===== config.mk =====
export PLATFORM = ihp-sg13g2
export DESIGN_NAME = cnt_bank
export DESIGN_NICKNAME = d
export VERILOG_FILES = /design/src/rtl/cnt_bank.sv
export SDC_FILE = /design/constraint.sdc
export NUM_CORES = 1
export LEC_CHECK = 0
export BUFFER_PORTS_ARGS = -buffer_cell sg13g2_buf_1
export CORE_ASPECT_RATIO = 1.1
export CORE_MARGIN = 20
export CORE_UTILIZATION = 47
export DETAILED_ROUTE_END_ITERATION = 10
export PLACE_DENSITY = 0.71
export SLEW_MARGIN = 20
export SYNTH_ARGS = -nofsm -noshare
export SYNTH_HDL_FRONTEND = slang
export SYNTH_SLANG_ARGS = --single-unit
export TNS_END_PERCENT = 10

===== constraint.sdc =====
create_clock -name clk -period 9.7 [get_ports clk]
set_input_delay 1.94 -clock clk [delete_from_list [all_inputs] [get_ports clk]]
set_output_delay 1.94 -clock clk [all_outputs]
set_load 0.02 [all_outputs]

===== src/rtl/cnt_bank.sv =====
// Multi-channel event counter bank with split low/high segments, a precomputed
// carry and a registered read port. Define CNT_BANK_SAT_EN for saturating counters.
module cnt_bank #(
    parameter int CH_NUM = 8,
    parameter int CNT_W  = 32,
    parameter int LO_W   = 16,
    parameter int ADDR_W = 3
) (
    input  logic              clk,
    input  logic              a_clr,
    input  logic              s_clr,
    input  logic [CH_NUM-1:0] en,
    input  logic              rd_en,
    input  logic [ADDR_W-1:0] rd_addr,
    input  logic              rd_clr,
    output logic              rd_vld,
    output logic [CNT_W-1:0]  rd_data,
    output logic              rd_ovf,
    output logic [CH_NUM-1:0] ovf
);

    localparam int HI_W = CNT_W - LO_W;
    localparam logic [LO_W-1:0] LO_PRE = ~LO_W'(1);
    localparam logic [HI_W-1:0] HI_PRE = ~HI_W'(1);

    logic [CNT_W-1:0]  w_cnt [CH_NUM];
    logic [CH_NUM-1:0] w_rdClr;
    logic [CNT_W-1:0]  w_rdVal;
    logic              w_rdOvf;

    for (genvar g = 0; g < CH_NUM; g++) begin : gCh
        logic [LO_W-1:0] r_lo;
        logic [HI_W-1:0] r_hi;
        logic            r_loMax;
        logic            r_hiMax;
        logic            r_ovf;

        assign w_rdClr[g] = rd_en & rd_clr & (rd_addr == ADDR_W'(g));
        assign w_cnt[g]   = {r_hi, r_lo};
        assign ovf[g]     = r_ovf;

        // r_loMax/r_hiMax mirror "segment is all ones" one cycle early, so the
        // high-segment increment never waits on a wide low-segment compare.
        always_ff @(posedge clk or posedge a_clr) begin
            if (a_clr) begin
                r_lo    <= '0;
                r_hi    <= '0;
                r_loMax <= 1'b0;
                r_hiMax <= 1'b0;
                r_ovf   <= 1'b0;
            end else if (s_clr) begin
                r_lo    <= '0;
                r_hi    <= '0;
                r_loMax <= 1'b0;
                r_hiMax <= 1'b0;
                r_ovf   <= 1'b0;
            end else if (w_rdClr[g]) begin
                r_hi    <= '0;
                r_hiMax <= 1'b0;
                r_ovf   <= 1'b0;
                if (en[g]) begin
                    r_lo    <= LO_W'(1);
                    r_loMax <= (LO_W == 1);
                end else begin
                    r_lo    <= '0;
                    r_loMax <= 1'b0;
                end
            end else if (en[g]) begin
`ifdef CNT_BANK_SAT_EN
                if (r_loMax && r_hiMax) begin
                    r_ovf <= 1'b1;
                end else begin
                    r_lo    <= r_lo + 1'b1;
                    r_loMax <= (r_lo == LO_PRE);
                    if (r_loMax) begin
                        r_hi    <= r_hi + 1'b1;
                        r_hiMax <= (r_hi == HI_PRE);
                    end
                end
`else
                r_lo    <= r_lo + 1'b1;
                r_loMax <= (r_lo == LO_PRE);
                if (r_loMax) begin
                    r_hi    <= r_hi + 1'b1;
                    r_hiMax <= (r_hi == HI_PRE);
                end
                if (r_loMax && r_hiMax) begin
                    r_ovf <= 1'b1;
                end
`endif
            end
        end
    end

    // Unmatched addresses fall through to the zero default.
    always_comb begin
        w_rdVal = '0;
        w_rdOvf = 1'b0;
        for (int i = 0; i < CH_NUM; i++) begin
            if (rd_addr == ADDR_W'(i)) begin
                w_rdVal = w_cnt[i];
                w_rdOvf = ovf[i];
            end
        end
    end

    always_ff @(posedge clk or posedge a_clr) begin
        if (a_clr) begin
            rd_vld  <= 1'b0;
            rd_data <= '0;
            rd_ovf  <= 1'b0;
        end else begin
            rd_vld <= rd_en;
            if (rd_en) begin
                rd_data <= w_rdVal;
                rd_ovf  <= w_rdOvf;
            end
        end
    end

endmodule


Word level (Yosys, flattened, before mapping)
Cells that the tools add are included.
- register bits: 314
- input port bits: 16
- output and inout port bits: 42
- add/sub/neg operators: 16
- eq/ne operators: 23
- multiplexer cells: 168
- bitwise logic cells: 9
- reductions and logical operators: 49
- operators with widths (kind ; count):
    16-bit two-way mux ; 56
    16-bit by 1-bit adder with 16-bit output (second input constant) ; 16
    16-bit == test (second input constant) ; 16
    32-bit two-way mux ; 8
    1-bit two-way mux ; 104
    3-bit nonzero test ; 24
    2-bit AND reduction ; 16
    3-bit == test (second input constant) ; 4
    1-bit bitwise AND ; 9
    1-bit logical AND ; 8
    3-bit by 2-bit == test with 1-bit output (second input constant) ; 2
    3-bit by 1-bit == test with 1-bit output (second input constant) ; 1
    3-bit logical NOT ; 1

Logic depth before layout (Yosys ltp)
Gate-level depths: netlist (run 1).
- depth after elaboration: 9
- depth in mapped cells: 9

Least setup slack after synthesis (run 1)
Ideal clock, no wire load.
- path kind: input port to flip-flop
- start: in rd_addr[2]
- end: reg rd_data[23]
- library setup time: 0.122 ns
- arrival: 2.799 ns
- data required time: 9.578 ns
- path slack: 6.779 ns
- stages on the path: 7
- buffers on the path: 3
- cell sequence: buf_4 > buf_4 > buf_2 > mux2_1 > a221oi_1 > o21ai_1 > mux2_1
- longest elaborated chain between the ends: 9
- elaborated cells between the ends (all ways): 16
- those cells by class: eq/ne (7); mux (8); reduce/logical (1)
- ends and longest elaborated chain (element ; RTL line ; source):
    start, declared ; 14 ; input logic [ADDR_W-1:0] rd_addr,
    3-bit logical NOT ; 100 ; if (rd_addr == ADDR_W'(i)) begin
    32-bit two-way mux (7 in series) ; 100 ;
    32-bit two-way mux * ; 100 ;
    end signal, assigned ; 115 ; rd_data <= w_rdVal;
    end, declared ; 17 ; output logic [CNT_W-1:0] rd_data,
Every way passes the cells marked *; elsewhere a longest branch is shown, timed or not.
A chain may end at the register's enable or synchronous reset.

Worst setup path in the final report (run 1)
- start: in rd_addr[2]
- end: reg rd_data[16]
Same word-level chain as after synthesis.

==> run summary, run 1 <==
largest net degree at the start of global routing: 9
layout cell share with drive strength beyond 1: 0.0346
relative slew slack: 0.774
Finish-stage setup viols: 0
total of max-cap violations: 0
vias in the first global route: 12,900
GP Congestion: 0.511
clock skew: 9.10 ps
Die X: 290 µm
dpl cells: 1,830
Power Density: 89.6 nW/µm²
core area: 66,900 µm²
insertion delay to the later sink of the worst-skew pair: 310 ps
Final Non-Filler Cells: 1,881
Synth Instances: 1,930
Yosys reg bits: 314
Initial Utilization: 0.482
worst slew pin tran: 567 ps
via/cell ratio: 6.99
most frequent cells in the layout: nor2_1 (320), dfrbpq_1 (314), buf_1 (201)
WL per Instance: 34.0 µm
Worst EP arrival: 4010 ps
crit start category: input pin
Power Total: 0.00295 W
setup bufs post-CTS: 0
HPWL Detailed: 51.1 mm
setup TNS: 0 ps
Critical Path RT: 9890 ps
clock sinks: 314
final worst-path cycle share: 0.394
CTS tree: built
total wire length: 64.0 mm
Seq/Total Area, Yosys: 0.477
TritonCTS Buffers: 49
drt pass-1 iters: 5
fin crit period: 3820 ps
most common cell after layout, fill and taps aside: nor2_1
FF-to-FF setup slack: 8100 ps
Final Hold Fails: 0
Distinct cells, synth: 33
peak supply drop: 1060 µV
Port Buffers: 57
fillers: 3,734
first-pass GRT wire length: 96.6 mm
Yosys warning total: 1
Final Net Count: 1,897
initial antenna violation count: 1
CTS Hold Bufs: 0
Crit. End Element: flop
Clock Path Buffers: 3
Leak: 2280 nW
Slew Limit Fails: 0
Post-Syn Area: 32,200 µm²
Root Driver: buf_8
number of DRC markers in iteration 0: 911
Synthesized Nets: 1,946
Die Y: 315 µm
Die ar.: 91,100 µm²
via count: 13,100
post_cts resized: 0
Min-Delay Path Class: reg -> reg
drt drc: 0
Taps Inserted: 0
crit-path max FO: 8
GR Overflow Total: 0
status: finished, final reports clean
H-Tree Depth: 3
Avg Cell Area, Syn: 16.7 µm²
Crit Path Class: in -> reg
io pins: 58
row count: 71
clk slew on worst S/H paths: 30 ps
global router's overall resource usage: 0.0910
max-fanout violation count: 0
post-route ant nets: 0
RSZ-0062 raised after global routing: no
Fmax achieved: 262 MHz
Layout Area Growth over Synthesis: 2.18%
-- worst paths after layout --
check | start | to | cells after the start
hold / removal | rd_data[8] | rd_data[8] | 2
hold reg to reg | rd_data[8] | rd_data[8] | 2
min in group asynchronous | a_clr | rd_data[5] | 2
max in group asynchronous | a_clr | gCh[6].r_hi[9] | 8
setup / recovery | rd_addr[2] | rd_data[16] | 12
setup reg to reg | gCh[1].r_lo[2] | gCh[1].r_lo[15] | 5
-- worst max-delay path, stage by stage --
cell	delay (ps)
buf_1	170
buf_1	180
buf_1	170
buf_1	190
buf_1	240
buf_1	240
buf_1	240
mux2_1	220
a221oi_1	130
a21o_1	110
o21ai_1	50
mux2_1	120
-- cell families after synthesis --
| kind of cell | after synthesis | share of synthesized area |
|---|---|---|
| buffers and inverters | 359 | 0.0977 |
| AOI/OAI and AO/OA | 192 | 0.0628 |
| DFF | 314 | 0.477 |
| muxes | 70 | 0.0493 |
| and+or+nand+nor | 745 | 0.200 |
| xor gates and xnor gates | 250 | 0.113 |
-- per-layer routing --
layer   track usage  up-vias  routed length (µm)
Metal4      0.00308       11                3430
Metal1            -     6507                   -
Metal5     0.000861        -                 191
Metal2        0.228     6161               32000
Metal3        0.142      462               28400
-- sequential cells by signal, indices dropped and copies added, names as in the netlist --
register / flops
gCh.r_ovf: 8
rd_vld: 1
rd_data: 32
gCh.r_lo: 128
rd_ovf: 1
gCh.r_hiMax: 8
gCh.r_loMax: 8
gCh.r_hi: 128
-- cells in the mapped netlist, drive strengths merged --
cell,number,share of area
a21o,5,0.0020
nor4,21,0.0098
nor3,32,0.0099
nor2,323,0.073
or2,3,0.00084
nand4,70,0.024
nor2b,18,0.0051
dfrbpq,314,0.48
and4,15,0.0068
nand2b,11,0.0031
mux2,54,0.030
and2,18,0.0051
a221oi,32,0.014
nand3b,6,0.0024
and3,16,0.0063
nand2,105,0.024
o21ai,29,0.0082
a22oi,51,0.017
a21oi,75,0.021
xor2,163,0.073
xnor2,87,0.039
or4,2,0.00090
buf,301,0.088
mux4,16,0.019
nand3,105,0.030
inv,58,0.0098
-- area by class of cell --
cell class | count | area (µm²) | area share
diodes | 1 | 5.44 | 0.000165
repair buffers | 201 | 1460 | 0.0443
inverters | 58 | 316 | 0.00959
multi-input cells | 1257 | 13700 | 0.416
flip-flops and latches | 314 | 15400 | 0.467
clock buffers | 50 | 2070 | 0.0629
-- where the power goes --
group,total [W],internal [W],switching [W]
Sequential,0.00179,0.00177,0.0000138
Combinational,0.000119,0.0000376,0.0000811
Clock,0.00105,0.000680,0.000365
Total,0.00295,0.00249,0.000460
-- stage by stage --
step	setup WS (ps)	hold WS [ps]	instance area (µm²)	util
after detailed placement	5620	287	30800	0.461
after global placement	5690	286	30800	0.461
final	5880	293	32900	0.492
after floorplan	2260	269	32200	-
after CTS	5960	295	32900	0.492
after global routing	5840	311	32900	0.492
Note: power is estimated with default switching activity, not from simulation.
==> inputs of run 2 (changes only) <==
==> constraint.sdc (replaced) <==
create_clock -name clk -period 3.8 [get_ports clk]
set_input_delay 0.76 -clock clk [delete_from_list [all_inputs] [get_ports clk]]
set_output_delay 0.76 -clock clk [all_outputs]
set_load 0.02 [all_outputs]
==> run 2 against run 1 <==
Die area stayed put; combinational power grew to 2.6 times the previous value; sequential cell count stayed put; via count is 0.72% higher; final area is 0.19% higher; global-route usage is 0.094 points higher; clock skew is 3.6 ps higher; critical path type unchanged; largest cell class unchanged; clock-buffer cell count stayed put; sequential power grew to 2.5 times the previous value; cell count is 0.43% higher.
==> run summary, run 2 (synthesized netlist as in run 1, its figures left out) <==
status: finished, final reports clean
final worst-path cycle share: 0.617
worst slew pin tran: 546 ps
Layout Area Growth over Synthesis: 2.38%
H-Tree Depth: 3
Die ar.: 91,100 µm²
design area: 33,000 µm²
CP Buf/Inv Count: 6
GR Overflow Total: 0
CTS Hold Bufs: 0
Worst path slowest cell: buf_1
Port Buffers: 57
Leak: 2280 nW
first-pass GRT wire length: 97.2 mm
Power Total: 0.00756 W
Die Y: 315 µm
Finish-stage setup viols: 0
crit start category: input pin
Metal4 Wirelength: 3.31 mm
DP Area: 30,900 µm²
initial antenna violation count: 0
clock skew: 12.7 ps
TritonCTS Buffers: 49
total of max-cap violations: 0
Critical Path RT: 3990 ps
top sig layer: Metal5
row count: 71
relative slew slack: 0.782
post-route ant nets: 0
post_cts resized: 0
RSZ-0062 raised after global routing: no
Root Driver: buf_8
io pins: 58
max-fanout violation count: 0
Regs by FF count: gCh.r_hi: 128 flops, gCh.r_lo: 128 flops, rd_data: 32 flops
core area: 66,900 µm²
Metal2 WL: 32.3 mm
via/cell ratio: 7.01
HPWL Detailed: 50.8 mm
Slew Limit Fails: 0
total wire length: 64.3 mm
Final Hold Fails: 0
GP Congestion: 0.498
crit-path leading delay family: buffers and inverters
Clock Path Buffers: 3
most frequent cells in the layout: nor2_1 (320), dfrbpq_1 (314), buf_1 (207)
Metal3 WL: 28.6 mm
via count: 13,200
peak supply drop: 2820 µV
fin crit period: 2350 ps
vias in the first global route: 12,900
clock sinks: 314
Min-Delay Path Class: reg -> reg
crit-path max FO: 8
layout cell share with drive strength beyond 1: 0.0360
Crit Path Class: in -> reg
clk slew on worst S/H paths: 20 ps
CTS tree: built
setup bufs post-CTS: 0
global router's overall resource usage: 0.0920
most frequent CP cell: buf_1
drt drc: 0
Initial Utilization: 0.482
Die X: 290 µm
most common cell after layout, fill and taps aside: nor2_1
insertion delay to the later sink of the worst-skew pair: 320 ps
setup TNS: 0 ps
final core utilization: 0.493
WL per Instance: 34.0 µm
Taps Inserted: 0
Crit. End Element: flop
Worst EP arrival: 2530 ps
largest net degree at the start of global routing: 9
slowest stage delay, CP: 220 ps
Power Density: 229 nW/µm²
drt pass-1 iters: 5
number of DRC markers in iteration 0: 870
Fmax achieved: 426 MHz
CP cell instances: buf_1, buf_1, buf_1, buf_1, buf_1, buf_1, mux2_1, a221oi_1, a21oi_1, a21oi_1, a21oi_1
Final Net Count: 1,905
fillers: 3,713
run 2: changes by cell type in the layout (fill, tap and decap cells not counted), sizes merged:
cell  before  now
buf      251  259
run 2: cell type report:
class / instances / area, µm² / area share
inverter: 58 / 318 / 0.00962
multi-input combinational: 1257 / 13700 / 0.415
clock buffer: 50 / 2070 / 0.0628
sequential: 314 / 15400 / 0.466
antenna: 1 / 5.44 / 0.000165
timing repair buffer: 209 / 1520 / 0.0461
run 2: final timing paths:
check	startpoint	to	slack (ps)	cells after the start
setup / recovery	rd_addr[1]	rd_data[20]	1450	11
hold / removal	rd_data[3]	rd_data[3]	290	2
setup reg to reg	gCh[1].r_lo[2]	gCh[1].r_lo[15]	2250	5
hold reg to reg	rd_data[3]	rd_data[3]	290	2
max in group asynchronous	a_clr	gCh[4].r_hi[0]	2000	7
min in group asynchronous	a_clr	gCh[1].r_lo[14]	890	3
run 2: per-layer routing:
metal / GRT usage / vias to the layer above
Metal1: - / 6532
Metal2: 0.229 / 6230
Metal3: 0.143 / 466
Metal4: 0.00582 / 8
Metal5: 0 / -
run 2: metrics by stage:
| stage | hold WS, ps | std cells | setup slack (ps) |
|---|---|---|---|
| 2_1_floorplan | 269 | 1930 | 160 |
| 3_3_place_gp | 285 | 1838 | 1210 |
| 3_5_place_dp | 285 | 1838 | 1170 |
| 4_1_cts | 292 | 1888 | 1520 |
| 5_1_grt | 308 | 1888 | 1370 |
| 6_report | 292 | 1889 | 1450 |
run 2: worst min-delay path, cell delays in order, from the launching register on:
cell	delay, ps
dfrbpq_1	170
nor2_1	50
a21oi_1	30
run 2: report_power, final:
group          internal (W)  switching (W)
logic             0.0000976       0.000208
registers           0.00452      0.0000343
clock network       0.00174       0.000962
total               0.00636        0.00120
==> inputs of run 3 (changes only) <==
--- a/config.mk
+++ b/config.mk
@@ -10,7 +10,7 @@
 export CORE_MARGIN = 20
 export CORE_UTILIZATION = 47
 export DETAILED_ROUTE_END_ITERATION = 10
-export PLACE_DENSITY = 0.71
+export PLACE_DENSITY = 0.73
 export SLEW_MARGIN = 20
 export SYNTH_ARGS = -nofsm -noshare
 export SYNTH_HDL_FRONTEND = slang
==> constraint.sdc (replaced) <==
create_clock -name clk -period 1.9 [get_ports clk]
set_input_delay 0.38 -clock clk [delete_from_list [all_inputs] [get_ports clk]]
set_output_delay 0.38 -clock clk [all_outputs]
set_load 0.02 [all_outputs]
==> run 3 against run 2 <==
Critical path depth decreased by 2; worst setup slack got worse by 1100 ps; final area increased by 1.3%; cell count increased by 2.3%; clock power increased by 99%; core utilization increased by 0.65 points; wire length increased by 1.5%; non-clock buffer count increased by 44; critical path type unchanged; critical endpoint is now rd_data[18].
==> run summary, run 3 (synthesized netlist as in run 1, its figures left out) <==
Finish-stage setup viols: 0
relative slew slack: 0.825
Slew Limit Fails: 0
fin crit period: 1550 ps
Initial Utilization: 0.482
via count: 13,500
slowest stage delay, CP: 250 ps
total of max-cap violations: 0
Fmax achieved: 645 MHz
CTS tree: built
Crit. End Element: flop
RSZ-0062 raised after global routing: no
Reg area: 15,400 µm²
largest net degree at the start of global routing: 9
vias in the first global route: 13,200
Die X: 290 µm
post_cts resized: 0
final worst-path cycle share: 0.816
Layout Area Growth over Synthesis: 3.73%
CP cell instances: buf_1, buf_8, buf_2, buf_1, mux2_1, a22oi_1, nor2_1, a221oi_1, a21oi_1
switching portion of total power: 0.158
combinational share of power: 0.043
most frequent CP cell: buf_1
post-route ant nets: 0
layout cell share with drive strength beyond 1: 0.0466
number of DRC markers in iteration 0: 1,047
clock sinks: 314
GP Congestion: 0.504
clock power share: 0.355
PnR worst setup slack: 350 ps
H-Tree Depth: 3
GR Overflow Total: 0
Leak: 2260 nW
peak supply drop: 4750 µV
Regs by FF count: gCh.r_hi: 128 flops, gCh.r_lo: 128 flops, rd_data: 32 flops
Critical Path RT: 2090 ps
fillers: 3,708
Clock Path Buffers: 3
TritonCTS Buffers: 49
Min-Delay Path Class: reg -> reg
Worst EP arrival: 1740 ps
most frequent cells in the layout: nor2_1 (320), dfrbpq_1 (314), buf_1 (229)
Psw: 0.00238 W
core area: 66,900 µm²
drt pass-1 iters: 4
Int Power: 0.0127 W
Die Y: 315 µm
worst slew pin tran: 438 ps
CTS Hold Bufs: 0
total wire length: 65.2 mm
Die ar.: 91,100 µm²
Root Driver: buf_8
Final Hold Fails: 0
insertion delay to the later sink of the worst-skew pair: 320 ps
Setup WS pre-CTS: 33.7 ps
crit start category: input pin
global router's overall resource usage: 0.0935
initial antenna violation count: 0
clk slew on worst S/H paths: 30 ps
dpl cells: 1,882
Power Density: 452 nW/µm²
HPWL Detailed: 52.3 mm
io pins: 58
drt drc: 0
WL per Instance: 33.8 µm
status: finished, final reports clean
Taps Inserted: 0
setup TNS: 0 ps
first-pass GRT wire length: 99.0 mm
Final Net Count: 1,949
setup bufs post-CTS: 0
Antenna Cells: 0
Worst path slowest cell: mux2_1
Sequential Power Share: 0.603
max-fanout violation count: 0
Port Buffers: 57
most common cell after layout, fill and taps aside: nor2_1
row count: 71
via/cell ratio: 7.00
Crit Path Class: in -> reg
clock skew: 9.27 ps
crit-path max FO: 8
multi-input logic area: 13,700 µm²
Final Non-Filler Cells: 1,932
-- run 3: cell types whose count changed in the layout (fill, tap and decap cells not counted) --
cell       delta
antennanp     -1
buf_1        +22
buf_2        +16
buf_4         +2
buf_8         +4
inv_2         -1
inv_8         +1
-- run 3: worst paths after layout --
check                                from               to  slack (ps)  depth (start not counted)
hold reg to reg                rd_data[8]       rd_data[8]         290                          2
hold / removal                 rd_data[8]       rd_data[8]         290                          2
setup / recovery               rd_addr[2]      rd_data[18]         350                          9
setup reg to reg           gCh[2].r_lo[2]  gCh[2].r_lo[13]         490                          5
min in group asynchronous           a_clr  gCh[5].r_lo[14]         340                          2
max in group asynchronous           a_clr  gCh[6].r_lo[12]         880                          5
-- run 3: power by group through the flow --
stage	clock [W]	combinational, W	sequential, W
final	0.00537	0.000644	0.00911
after CTS	0.00539	0.000642	0.00911
after global routing	0.00561	0.000700	0.00912
after detailed placement	0	0.000640	0.00918
after global placement	0	0.000628	0.00918
after floorplan	0	0.000430	0.00917
-- run 3: final cells by class --
type	instances	area share
multi-input cells	1257	0.410
inverters	58	0.00983
flip-flops and latches	314	0.460
repair buffers	253	0.0583
clock buffers	50	0.0620
-- run 3: metal layers --
metal / up-vias / global-route usage / routed length [µm]
Metal4: 6 / 0.00762 / 4350
Metal3: 555 / 0.144 / 28500
Metal1: 6619 / - / -
Metal5: - / 0 / 17
Metal2: 6350 / 0.233 / 32300
-- run 3: through the flow --
step                total power (W)   util  hold WS (ps)  instance area (µm²)
CTS                          0.0151  0.500           294                33400
global placement            0.00981  0.469           285                31400
floorplan                   0.00960      -           269                32200
global route                 0.0154  0.500           311                33400
detailed placement          0.00982  0.469           287                31400
finish                       0.0151  0.500           294                33400
-- run 3: worst max-delay path, delay by kind of cell --
| kind | cells | cell delay, ps |
|---|---|---|
| buf+inv | 4 | 690 |
| compound gates | 3 | 350 |
| mux | 1 | 250 |
| simple gates | 1 | 50 |
